### config.mk
export PLATFORM = ihp-sg13g2
export DESIGN_NAME = mi_loader
export DESIGN_NICKNAME = d
export VERILOG_FILES = /design/src/rtl/mi_loader.sv
export SDC_FILE = /design/constraint.sdc
export NUM_CORES = 1
export LEC_CHECK = 0
export ABC_CLOCK_PERIOD_IN_PS = 1620
export BUFFER_PORTS_ARGS = -buffer_cell sg13g2_buf_2
export CORE_UTILIZATION = 34
export CTS_CLUSTER_SIZE = 6
export DETAILED_ROUTE_END_ITERATION = 8
export PLACE_DENSITY_LB_ADDON = 0.1
export SKIP_LAST_GASP = 1
export SYNTH_ARGS = -nofsm -noshare
export SYNTH_HDL_FRONTEND = slang
export SYNTH_SLANG_ARGS = --single-unit
### constraint.sdc
create_clock -name clk -period 1.62 [get_ports clk]
set_input_delay 0.081 -clock clk [delete_from_list [all_inputs] [get_ports clk]]
set_output_delay 0.081 -clock clk [all_outputs]
set_load 0.05 [all_outputs]
### src/rtl/mi_loader.sv
// mi_loader: fills instruction memory from a byte stream, verifies an XOR checksum, holds the CPU in reset meanwhile
module mi_loader #(
  parameter int ADDR_W = 5,
  parameter int DEPTH  = 32,
  parameter int BASE   = 1
) (
  input  logic              clk,
  input  logic              reset,
  input  logic              start,
  input  logic              rx_valid,
  input  logic [7:0]        rx_data,
  output logic              rx_ready,
  output logic              we,
  output logic [ADDR_W-1:0] waddr,
  output logic [31:0]       wdata,
  output logic              hold,
  output logic              done,
  output logic              err
);
  typedef enum logic [2:0] {IDLE, HDR_HI, HDR_LO, DATA, WRITE, CHK, DONE, ERR} state_t;
  localparam logic [15:0] MAX_CNT = 16'(DEPTH - BASE);
  state_t      state_q;
  logic [15:0] rem_q;
  logic [7:0]  chk_q;
  logic [1:0]  idx_q;
  logic [23:0] word_q;
  logic        xfer;
  logic [15:0] cnt;
  assign rx_ready = state_q inside {HDR_HI, HDR_LO, DATA, CHK};
  assign xfer     = rx_valid & rx_ready;
  assign cnt      = {rem_q[15:8], rx_data};
  // load sequencer: header parse, word assembly, memory write, checksum verdict
  always_ff @(posedge clk) begin
    if (reset) begin
      state_q <= IDLE;
      rem_q   <= '0;
      chk_q   <= '0;
      idx_q   <= '0;
      word_q  <= '0;
      we      <= 1'b0;
      waddr   <= '0;
      wdata   <= '0;
      hold    <= 1'b0;
      done    <= 1'b0;
      err     <= 1'b0;
    end else begin
      case (state_q)
        IDLE, DONE, ERR: if (start) begin
          state_q <= HDR_HI;
          hold    <= 1'b1;
          done    <= 1'b0;
          err     <= 1'b0;
          chk_q   <= '0;
        end
        HDR_HI: if (xfer) begin
          rem_q[15:8] <= rx_data;
          chk_q       <= chk_q ^ rx_data;
          state_q     <= HDR_LO;
        end
        HDR_LO: if (xfer) begin
          rem_q[7:0] <= rx_data;
          chk_q      <= chk_q ^ rx_data;
          if (cnt > MAX_CNT) begin
            state_q <= ERR;
            err     <= 1'b1;
          end else if (cnt == 16'd0) begin
            state_q <= CHK;
          end else begin
            state_q <= DATA;
            waddr   <= ADDR_W'(BASE);
            idx_q   <= '0;
          end
        end
        DATA: if (xfer) begin
          word_q <= {word_q[15:0], rx_data};
          chk_q  <= chk_q ^ rx_data;
          idx_q  <= idx_q + 2'd1;
          if (idx_q == 2'd3) begin
            state_q <= WRITE;
            we      <= 1'b1;
            wdata   <= {word_q, rx_data};
          end
        end
        WRITE: begin
          we    <= 1'b0;
          rem_q <= rem_q - 16'd1;
          if (rem_q == 16'd1) begin
            state_q <= CHK;
          end else begin
            state_q <= DATA;
            waddr   <= waddr + ADDR_W'(1);
            idx_q   <= '0;
          end
        end
        CHK: if (xfer) begin
          if (rx_data == chk_q) begin
            state_q <= DONE;
            done    <= 1'b1;
            hold    <= 1'b0;
          end else begin
            state_q <= ERR;
            err     <= 1'b1;
          end
        end
      endcase
    end
  end
endmodule
==> impl_metrics.csv, run 1 <==
group,metric,value,unit
outcome,status,"finished, violations left",
outcome,violations,"max-fanout violations",
worst_setup_path,endpoint_kind,"flop",
finish,syn_to_final_growth,21.17,%
worst_setup_path,crit_arrival,1.62,ns
worst_setup_path,cp.required,1.79,ns
floorplanning,die_y,197.9,um
clock_tree,clkTransAtPathRegs,0.03,ns
timing,fin_crit,1.447,ns
drt,viasPerCell,5.736,
global_route,grt-ovfl-total,0,
clock_tree,cts_resized,0,
synthesis,syn_area,9023,sq um
worst_setup_path,critical_path.max_fanout,7,
drt,metal2Wirelength,10440,um
timing,fin_crit_sh,89.34,%
timing,fmax,690.9,MHz
synthesis,seq_area_frac_synth,51.04,%
timing,setup_violations,0,
worst_setup_path,critPathMaxStageDelay,0.25,ns
finish,nets,774,
drt,drt_iter0_drc,177,
timing,finalHoldViolCount,0,
global_route,grtUsageTotal,6.863,%
power_and_ir_drop,power,7.027,mW
synthesis,synth.avg_cell_area,15.32,sq um
global_route,grt_pass1_wl,30610,um
worst_setup_path,slowest_stage,"dfrbpq_1",
clock_tree,postCtsHoldBufs,2,
drt,wl_metal4,691,um
floorplanning,die_w,197.9,um
floorplanning,core,25760,sq um
min_path,min_path_type,"in2reg",
synthesis,ys_ff_latch,94,
timing,worst-slew-pin-transition,0.3118,ns
floorplanning,fp-row-count,42,
finish,antenna_cells,0,
clock_tree,cts_tree,"built",
floorplanning,start_util,35.03,%
power_and_ir_drop,power.density,642.7,nW/um^2
floorplanning,well_tap_count,0,
placement,numPortBuffers,53,
drt,wl_metal3,8098,um
synthesis,yosysWarnings,1,
finish,final_cell_mix,"131 x nand2_1, 97 x a21oi_1, 94 x dfrbpq_1, 94 x tiehi, 60 x buf_2",
global_route,grt_pass1_vias,4608,
synthesis,synth_cells,589,
timing,rsz0062_at_grt,"false",
power_and_ir_drop,vdd_drop_max,0.01281,V
drt,drcViolationCount,0,
timing,slew_headroom,87.57,%
global_route,antenna_found_initial,0,
clock_tree,clock-root-buffer,"buf_8",
placement,routabilityCongestion,0.4746,
worst_setup_path,crit_top_cell,"buf_1",
placement,hpwl,14940,um
drt,wire_per_inst,25.25,um
timing,setup_tns,0,ns
clock_tree,clk_path_buf_depth,2,
finish,final_layout_size_suffix_gt1_share,11.29,%
floorplanning,die_area,39170,sq um
timing,slew_viol_final,0,
clock_tree,cts_sinks,94,
synthesis,synth_cell_types,37,
clock_tree,h-tree-depth,4,
clock_tree,cts_setup_buffers,0,
worst_setup_path,crit_type,"reg2reg",
worst_setup_path,path_cells,"buf_2 -> nor2b_1 -> nand2b_1 -> nor2_2 -> buf_1 -> buf_1 -> nand2_1 -> a21oi_1",
drt,postRouteWirelength,19240,um
drt,ant_nets,0,
finish,layout_commonest_cell,"nand2_1",
drt,first_pass_iters,4,
floorplanning,boundaryPins,54,
global_route,grt_max_degree,17,
timing,drv_fanout,1,
clock_tree,clk_latency,0.31,ns
worst_setup_path,cp-start-kind,"flop",
timing,skew,0.009752,ns
power_and_ir_drop,p_leak,967.6,nW
job,cap_violations,0,
clock_tree,cts_buffers,17,
drt,vias,4371,
==> flip-flops by register name, summed over array words and instances (netlist names) <==
name,cells
hold,1
rem_q,16
waddr,5
state_q,3
word_q,24
done,1
err,1
idx_q,2
wdata,32
chk_q,8
we,1
==> through the flow <==
stage	utilization [%]	hold slack, ns	area (sq um)	setup slack, ns	instances
after global routing	42.45	0.04353	10930	0.01709	762
after floorplan	-	0.2733	9698	0.3454	682
after detailed placement	39.37	0.2890	10140	0.1776	741
final	42.45	0.04589	10930	0.1726	762
after CTS	42.45	0.04234	10930	0.1749	762
after global placement	39.37	0.2875	10140	0.2141	741
==> synthesized netlist by cell type (all sizes together) <==
cell type    n  share of area, %
nand2b      14               1.4
a21o         3              0.42
nand3        9              0.90
a221oi       5              0.80
and4         3              0.48
nand3b       8               1.1
a22oi       16               1.9
nor2b        7              0.70
a21oi       98               9.9
or2          4              0.42
inv         18               1.1
or3          1              0.14
xnor2        2              0.32
tiehi        1             0.080
nand2      131                11
and3         4              0.56
xor2         6              0.97
dfrbpq      94                51
nor2        35               2.9
o21ai       32               3.2
nand4        4              0.48
mux2         3              0.60
or4          3              0.50
and2         5              0.50
nor4         9               1.3
buf         53               5.4
nor3        21               2.3
==> path summary, 6_finish.rpt <==
check,start,end,slack [ns],cells after the start
setup / recovery,state_q[0],wdata[8],0.17,8
hold / removal,rx_data[7],word_q[7],0.05,3
setup reg to reg,state_q[0],wdata[8],0.17,8
hold reg to reg,word_q[18],wdata[26],0.29,2
==> logic make-up (layout without fill, tap and decap cells) <==
group	after synthesis	after routing	synth area share (%)
buffers and inverters	71	151	6.475
AOI/OAI and AO/OA	154	154	16.28
DFF	94	94	51.04
and+or+nand+nor	258	258	24.23
other	1	94	0.08044
muxes	3	3	0.6033
xor gates and xnor gates	8	8	1.287
==> power by group <==
group / switching (mW) / total, mW / internal [mW]
Clock: 0.717 / 2.20 / 1.48
Sequential: 0.126 / 3.51 / 3.38
Combinational: 0.840 / 1.32 / 0.476
Total: 1.68 / 7.03 / 5.34
==> area by class of cell <==
cell class                      count  area, sq um
Clock buffer                       17        749.3
Clock inverter                      2        10.89
Fill cell                        1626        14820
Inverter                           18        97.98
Multi-Input combinational cell    423         3827
Sequential cell                    94         4605
Tie cell                           94        682.2
Timing Repair Buffer              114        961.6
==> per-layer routing <==
layer / global-route usage [%] / share of wire [%] / vias up
Metal2: 17.28 / 54 / 1962
Metal3: 10.68 / 42 / 77
Metal1: - / - / 2329
Metal5: 0 / 0.068 / -
Metal4: 0.2035 / 3.6 / 3
==> critical path: cells and delay by family, from the launching register on <==
kind,cells,cell delay (ns)
buffers and inverters,3,0.45
DFF,1,0.25
AOI/OAI and AO/OA,1,0.06
and+or+nand+nor,4,0.56
Note: power is estimated with default switching activity, not from simulation.
==> run 2, diff against run 1 <==
--- a/config.mk
+++ b/config.mk
@@ -5,6 +5,7 @@
 export SDC_FILE = /design/constraint.sdc
 export NUM_CORES = 1
 export LEC_CHECK = 0
+export ABC_AREA = 1
 export ABC_CLOCK_PERIOD_IN_PS = 1620
 export BUFFER_PORTS_ARGS = -buffer_cell sg13g2_buf_2
 export CORE_UTILIZATION = 34
==> run 2 against run 1 <==
Effect of this change: the flow still finishes with violations (max-fanout violations); power grew 13%; flip-flop and latch count unchanged; worst hold slack got worse by 0.027 ns; clock skew up 0.0046 ns; first-iteration DRC count down 27%.
==> impl_metrics.csv, run 2 <==
group,metric,value,unit
finish,final_cell_mix,"98 x a21oi_1, 94 x dfrbpq_1, 94 x tiehi",
timing,slew_headroom,85.79,%
drt,metal2Wirelength,9319,um
drt,wire_per_inst,22.15,um
synthesis,synth_cell_types,30,
clock_tree,clk_latency,0.31,ns
synthesis,synth.avg_cell_area,15.65,sq um
worst_setup_path,endpoint_kind,"flop",
outcome,violations,"max-fanout violations",
drt,postRouteWirelength,16150,um
clock_tree,h-tree-depth,4,
worst_setup_path,critical_path.max_fanout,7,
finish,regArea,4605,sq um
floorplanning,die_y,193.4,um
power_and_ir_drop,vdd_drop_max,0.007526,V
timing,worst-slew-pin-transition,0.3563,ns
finish,largest_reg_flops,32,
timing,finalHoldViolCount,0,
timing,setup_violations,0,
drt,drcViolationCount,0,
finish,fillers,1528,
timing,skew,0.01437,ns
drt,ant_nets,0,
drt,drt_iter0_drc,130,
worst_setup_path,r2r_setup_slack,0.25,ns
power_and_ir_drop,power,7.925,mW
placement,hpwl,12780,um
timing,rsz0062_at_grt,"false",
synthesis,synth_common_cells,"98 x a21oi_1, 94 x dfrbpq_1, 66 x o21ai_1",
worst_setup_path,critPathCapture,"waddr[2]",
worst_setup_path,crit_start,"state_q[2]",
floorplanning,boundaryPins,54,
timing,drv_fanout,1,
finish,largest-register,"wdata",
worst_setup_path,critPathMaxStageDelay,0.26,ns
worst_setup_path,cp.depth,11,
synthesis,yosysWarnings,1,
worst_setup_path,reg2reg_from,"state_q[2]",
clock_tree,clkTransAtPathRegs,0.03,ns
worst_setup_path,path_cells,"inv_4 -> nand2_2 -> nor2_2 -> inv_2 -> nor2_2 -> nor2_2 -> inv_2 -> nand2_2 -> nor2b_2 -> nand2b_1 -> a21oi_1",
power_and_ir_drop,power.density,750.5,nW/um^2
power_and_ir_drop,p_leak,917.0,nW
drt,wl_metal3,6658,um
clock_tree,clock-root-buffer,"buf_8",
finish,nets,741,
worst_setup_path,crit_type,"reg2reg",
drt,vias,3949,
job,cap_violations,0,
clock_tree,clk_path_buf_depth,2,
drt,first_pass_iters,4,
drt,viasPerCell,5.417,
placement,place_area,9767,sq um
timing,fin_crit,1.371,ns
clock_tree,cts_resized,0,
global_route,grt_max_degree,17,
synthesis,synth_top_area_cell,"dfrbpq_1",
min_path,min_path_type,"in2reg",
clock_tree,postCtsHoldBufs,0,
drt,wl_metal4,168,um
floorplanning,core,24470,sq um
floorplanning,start_util,34.85,%
clock_tree,cts_sinks,94,
global_route,antenna_found_initial,0,
clock_tree,cts_setup_buffers,0,
synthesis,ys_ff_latch,94,
finish,largestRegisters,"wdata x32, word_q x24, rem_q x16",
floorplanning,die_w,193.4,um
global_route,grtUsageTotal,6.064,%
timing,slew_viol_final,0,
clock_tree,cts_buffers,17,
worst_setup_path,cp_top_family,"simple AND/OR/NAND/NOR gates",
finish,antenna_cells,0,
synthesis,yosysTopAreaCellShare,53.99,%
synthesis,synth_cells,545,
floorplanning,fp-row-count,41,
worst_setup_path,crit_arrival,1.54,ns
finish,syn_to_final_growth,23.80,%
worst_setup_path,crit_buf_inv,3,
finish,stdcell_area,10560,sq um
placement,routabilityCongestion,0.4374,
floorplanning,well_tap_count,0,
worst_setup_path,cp-start-kind,"flop",
global_route,grt-ovfl-total,0,
finish,final_layout_size_suffix_gt1_share,13.72,%
worst_setup_path,slowest_stage,"dfrbpq_1",
timing,fin_crit_sh,84.65,%
synthesis,synthFlopType,"dfrbpq_1",
worst_setup_path,crit_top_cell,"nor2_2",
min_path,whs_path_depth,3,
synthesis,seq_area_frac_synth,53.99,%
worst_setup_path,cp.required,1.78,ns
synthesis,yosys-top-cells-area,"dfrbpq_1 54%, a21oi_1 10%, o21ai_1 7.0%, nand2_1 4.7%, inv_1 3.9%",
placement,numPortBuffers,53,
synthesis,synth.most_common_cell,"a21oi_1",
finish,multiInputGateArea,3242,sq um
outcome,status,"finished, violations left",
synthesis,syn_area,8529,sq um
floorplanning,die_area,37400,sq um
worst_setup_path,worstRegToRegCells,11,
clock_tree,cts_tree,"built",
worst_setup_path,r2r_end,"waddr[2]",
global_route,grt_pass1_vias,4054,
timing,fmax,729.2,MHz
global_route,grt_pass1_wl,25790,um
timing,setup_tns,0,ns
finish,layout_commonest_cell,"a21oi_1",
run 2: cell types whose count changed after synthesis, sizes merged, moves of 5 or more:
cell    change
inv        +49
nor3       -14
nand2      -71
buf        -24
xnor2       +8
nand2b      -6
o21ai      +34
a221oi      -5
nand3       +9
nor2       +10
nor4        -6
run 2: layer usage:
layer	part of all wire (%)	track usage, %	vias to the layer above
Metal1	-	-	2165
Metal2	58	15.77	1735
Metal3	41	9.172	49
Metal4	1.0	0	0
Metal5	0	0	-
run 2: final cells by class:
class | count | area share [%]
Tie cell | 94 | 6.460
Timing Repair Buffer | 101 | 8.368
Sequential cell | 94 | 43.61
Inverter | 67 | 3.660
Multi-Input combinational cell | 354 | 30.70
Clock buffer | 17 | 7.096
Clock inverter | 2 | 0.1031
run 2: how the worst min path moves through the flow:
| stage | endpoint | slack, ns | start |
|---|---|---|---|
| floorplan | word_q[2] | 0.19 | rx_data[2] |
| global placement | wdata[1] | 0.28 | wdata[1] |
| detailed placement | wdata[0] | 0.28 | wdata[0] |
| CTS | wdata[1] | 0.004 | rx_data[1] |
| global route | word_q[4] | 0.006 | rx_data[4] |
| finish | wdata[1] | 0.02 | rx_data[1] |
run 2: cell families (layout without fill, tap and decap cells):
| group | Yosys count | after routing | share of synthesized area [%] |
|---|---|---|---|
| xor gates and xnor gates | 13 | 13 | 2.212 |
| other | 1 | 94 | 0.08509 |
| AOI/OAI and AO/OA | 181 | 181 | 19.69 |
| DFF | 94 | 94 | 53.99 |
| buffers and inverters | 96 | 187 | 7.914 |
| and+or+nand+nor | 160 | 160 | 16.10 |
run 2: per-stage QoR:
| stage | setup WS [ns] | util, % | hold slack, ns | instances |
|---|---|---|---|---|
| 6_report | 0.2486 | 43.15 | 0.01879 | 729 |
| 5_1_grt | 0.1167 | 43.15 | 0.005902 | 729 |
| 4_1_cts | 0.2400 | 43.01 | 0.003504 | 727 |
| 3_5_place_dp | 0.2521 | 39.91 | 0.2823 | 708 |
| 3_3_place_gp | 0.2785 | 39.91 | 0.2763 | 708 |
| 2_1_floorplan | 0.5107 | - | 0.1930 | 638 |
run 2: worst reg2reg max path: stages, from the launching register on:
cell and delay, ns:
dfrbpq_1 0.26, inv_4 0.05, nand2_2 0.09, nor2_2 0.12
inv_2 0.05, nor2_2 0.14, nor2_2 0.14, inv_2 0.06
nand2_2 0.05, nor2b_2 0.12, nand2b_1 0.09, a21oi_1 0.07
run 2: report_power, final:
group,internal (mW),switching (mW)
clock network,1.48,0.712
logic,0.683,1.25
registers,3.62,0.175
total,5.79,2.14
==> run 3, diff against run 2 <==
--- a/config.mk
+++ b/config.mk
@@ -6,7 +6,7 @@
 export NUM_CORES = 1
 export LEC_CHECK = 0
 export ABC_AREA = 1
-export ABC_CLOCK_PERIOD_IN_PS = 1620
+export ABC_CLOCK_PERIOD_IN_PS = 1100
 export BUFFER_PORTS_ARGS = -buffer_cell sg13g2_buf_2
 export CORE_UTILIZATION = 34
 export CTS_CLUSTER_SIZE = 6
==> constraint.sdc (replaced) <==
create_clock -name clk -period 1.1 [get_ports clk]
set_input_delay 0.055 -clock clk [delete_from_list [all_inputs] [get_ports clk]]
set_output_delay 0.055 -clock clk [all_outputs]
set_load 0.05 [all_outputs]
==> run 3 against run 2 <==
Effect of this change: the run ends with max-fanout violations, negative setup slack unresolved; power increased by 62%; first-iteration DRC count increased by 41%; final cell count increased by 14%; largest cell class unchanged; highest routed layer unchanged.
==> impl_metrics.csv, run 3 (synthesis gave the netlist of run 2 again) <==
group,metric,value,unit
outcome,status,"finished, violations left",
outcome,violations,"max-fanout violations, negative setup slack",
global_route,antenna_found_initial,0,
drt,wire_per_inst,21.42,um
finish,final_layout_size_suffix_gt1_share,21.01,%
min_path,whs_path_depth,3,
global_route,grt_max_degree,17,
finish,largest-register,"wdata",
power_and_ir_drop,p_comb_share,31.3,%
worst_setup_path,path_cells,"nor2_2 -> nand3_1 -> nor3_2 -> nand2b_1 -> nand2_2 -> nor2b_2 -> nand2_1 -> a21oi_1",
floorplanning,boundaryPins,54,
worst_setup_path,endpoint_kind,"flop",
floorplanning,die_w,193.4,um
finish,nets,845,
worst_setup_path,cp-start-kind,"flop",
global_route,grt-ovfl-total,0,
floorplanning,die_area,37400,sq um
timing,fin_crit,1.152,ns
timing,rsz0062_at_grt,"true",
power_and_ir_drop,power_frac_seq,43.5,%
timing,finalWorstSetupSlack,-0.05218,ns
floorplanning,core,24470,sq um
power_and_ir_drop,vdd_drop_max,0.01888,V
placement,dpl.cell_count,788,
timing,fmax,867.9,MHz
power_and_ir_drop,p_switching,3.537,mW
drt,drt_iter0_drc,183,
clock_tree,clock-root-buffer,"buf_8",
finish,regArea,4619,sq um
drt,drcViolationCount,0,
timing,slew_viol_final,0,
floorplanning,start_util,34.85,%
finish,final_cell_mix,"107 x buf_1, 94 x tiehi, 92 x a21oi_1",
power_and_ir_drop,p_clk_share,25.2,%
power_and_ir_drop,p_int,9.275,mW
min_path,hold-path-endpoint,"word_q[3]",
finish,final_util,48.70,%
finish,multiInputGateArea,3384,sq um
drt,viasPerCell,5.158,
worst_setup_path,r2r_end,"waddr[4]",
drt,postRouteWirelength,17850,um
worst_setup_path,critPathMaxStageDelay,0.19,ns
finish,fillers,1502,
global_route,grtUsageTotal,6.559,%
worst_setup_path,critical_path.max_fanout,7,
worst_setup_path,worstRegToRegCells,8,
finish,largest_reg_flops,32,
finish,largestRegisters,"wdata x32, word_q x24, rem_q x16",
clock_tree,clkTransAtPathRegs,0.03,ns
clock_tree,clk_latency,0.31,ns
placement,hpwl,13770,um
finish,syn_to_final_growth,39.74,%
worst_setup_path,crit_arrival,1.32,ns
clock_tree,cts_buffers,17,
timing,drv_fanout,1,
finish,layout_commonest_cell,"buf_1",
worst_setup_path,reg2reg_from,"rem_q[11]",
placement,routabilityCongestion,0.4445,
clock_tree,h-tree-depth,4,
worst_setup_path,r2r_setup_slack,-0.05,ns
min_path,min-delay-start,"rx_data[3]",
finish,antenna_cells,0,
power_and_ir_drop,p_leak,847.4,nW
global_route,grt_pass1_wl,28040,um
timing,fin_crit_sh,104.7,%
finish,final_cells,833,
clock_tree,clk_path_buf_depth,2,
drt,ant_nets,0,
worst_setup_path,crit_type,"reg2reg",
timing,worst-slew-pin-transition,0.2214,ns
drt,vias,4297,
drt,first_pass_iters,4,
timing,skew,0.01687,ns
floorplanning,well_tap_count,0,
job,cap_violations,0,
clock_tree,cts_tree,"built",
min_path,min_path_type,"in2reg",
placement,numPortBuffers,53,
floorplanning,die_y,193.4,um
power_and_ir_drop,p_sw_share,27.60,%
timing,setup_violations,16,
timing,slew_headroom,91.17,%
floorplanning,fp-row-count,41,
timing,finalHoldViolCount,0,
global_route,grt_pass1_vias,4410,
clock_tree,cts_sinks,94,
worst_setup_path,cp.required,1.27,ns
worst_setup_path,slowest_stage,"dfrbpq_2",
power_and_ir_drop,power.density,1075,nW/um^2
run 3: area by class of cell:
type	count	area share (%)
clock buffers	17	6.287
inverters	67	3.334
multi-input cells	354	28.39
clock inverters	2	0.09134
flip-flops and latches	94	38.76
repair buffers	205	17.42
tie cells	94	5.724
run 3: power groups by stage:
stage	clock network [mW]	logic [mW]	registers, mW
floorplan	0	2.24	5.64
global placement	0	3.47	5.59
detailed placement	0	3.48	5.59
CTS	3.30	3.71	5.55
global route	3.42	4.44	5.62
finish	3.22	4.01	5.58
run 3: timing repair:
action	CTS	global route
setup buffers	18	6
setup endpoints to repair	42	70
endpoints found under the hold margin	4	0
hold buffers	5	0
pin swaps	18	24
gates resized for setup	19	55
run 3: how the worst max path moves through the flow:
| stage | depth (start not counted) | to | from |
|---|---|---|---|
| after global routing | 8 | waddr[4] | rem_q[11] |
| after floorplan | 11 | wdata[2] | state_q[2] |
| final | 8 | waddr[4] | rem_q[11] |
| after global placement | 8 | waddr[0] | rem_q[9] |
| after detailed placement | 10 | wdata[24] | state_q[2] |
| after CTS | 8 | waddr[0] | rem_q[10] |
run 3: worst max-delay path, delay by kind of cell (launching register included):
family	cells	cell delay, ns
DFF	1	0.19
AOI/OAI and AO/OA	1	0.08
and+or+nand+nor	7	0.76
run 3: metrics by stage:
stage / power, mW / setup slack (ns) / area (sq um) / TNS, ns / hold WS, ns
floorplan: 7.881 / 0.02502 / 9208 / 0 / 0.1670
global placement: 9.053 / -0.07533 / 10470 / -0.8718 / 0.2473
detailed placement: 9.062 / -0.1388 / 10480 / -2.329 / 0.2582
CTS: 12.57 / -0.06409 / 11560 / -0.4278 / 0.002418
global route: 13.48 / -0.1942 / 11920 / -3.370 / 0.004810
finish: 12.81 / -0.05218 / 11920 / -0.4680 / 0.002861
run 3: routing by layer:
metal | vias to the layer above | wire [um] | track usage (%)
Metal1 | 2386 | - | -
Metal2 | 1873 | 10490 | 17.37
Metal3 | 38 | 7118 | 9.667
Metal4 | 0 | 235 | 0
Metal5 | - | 0 | 0
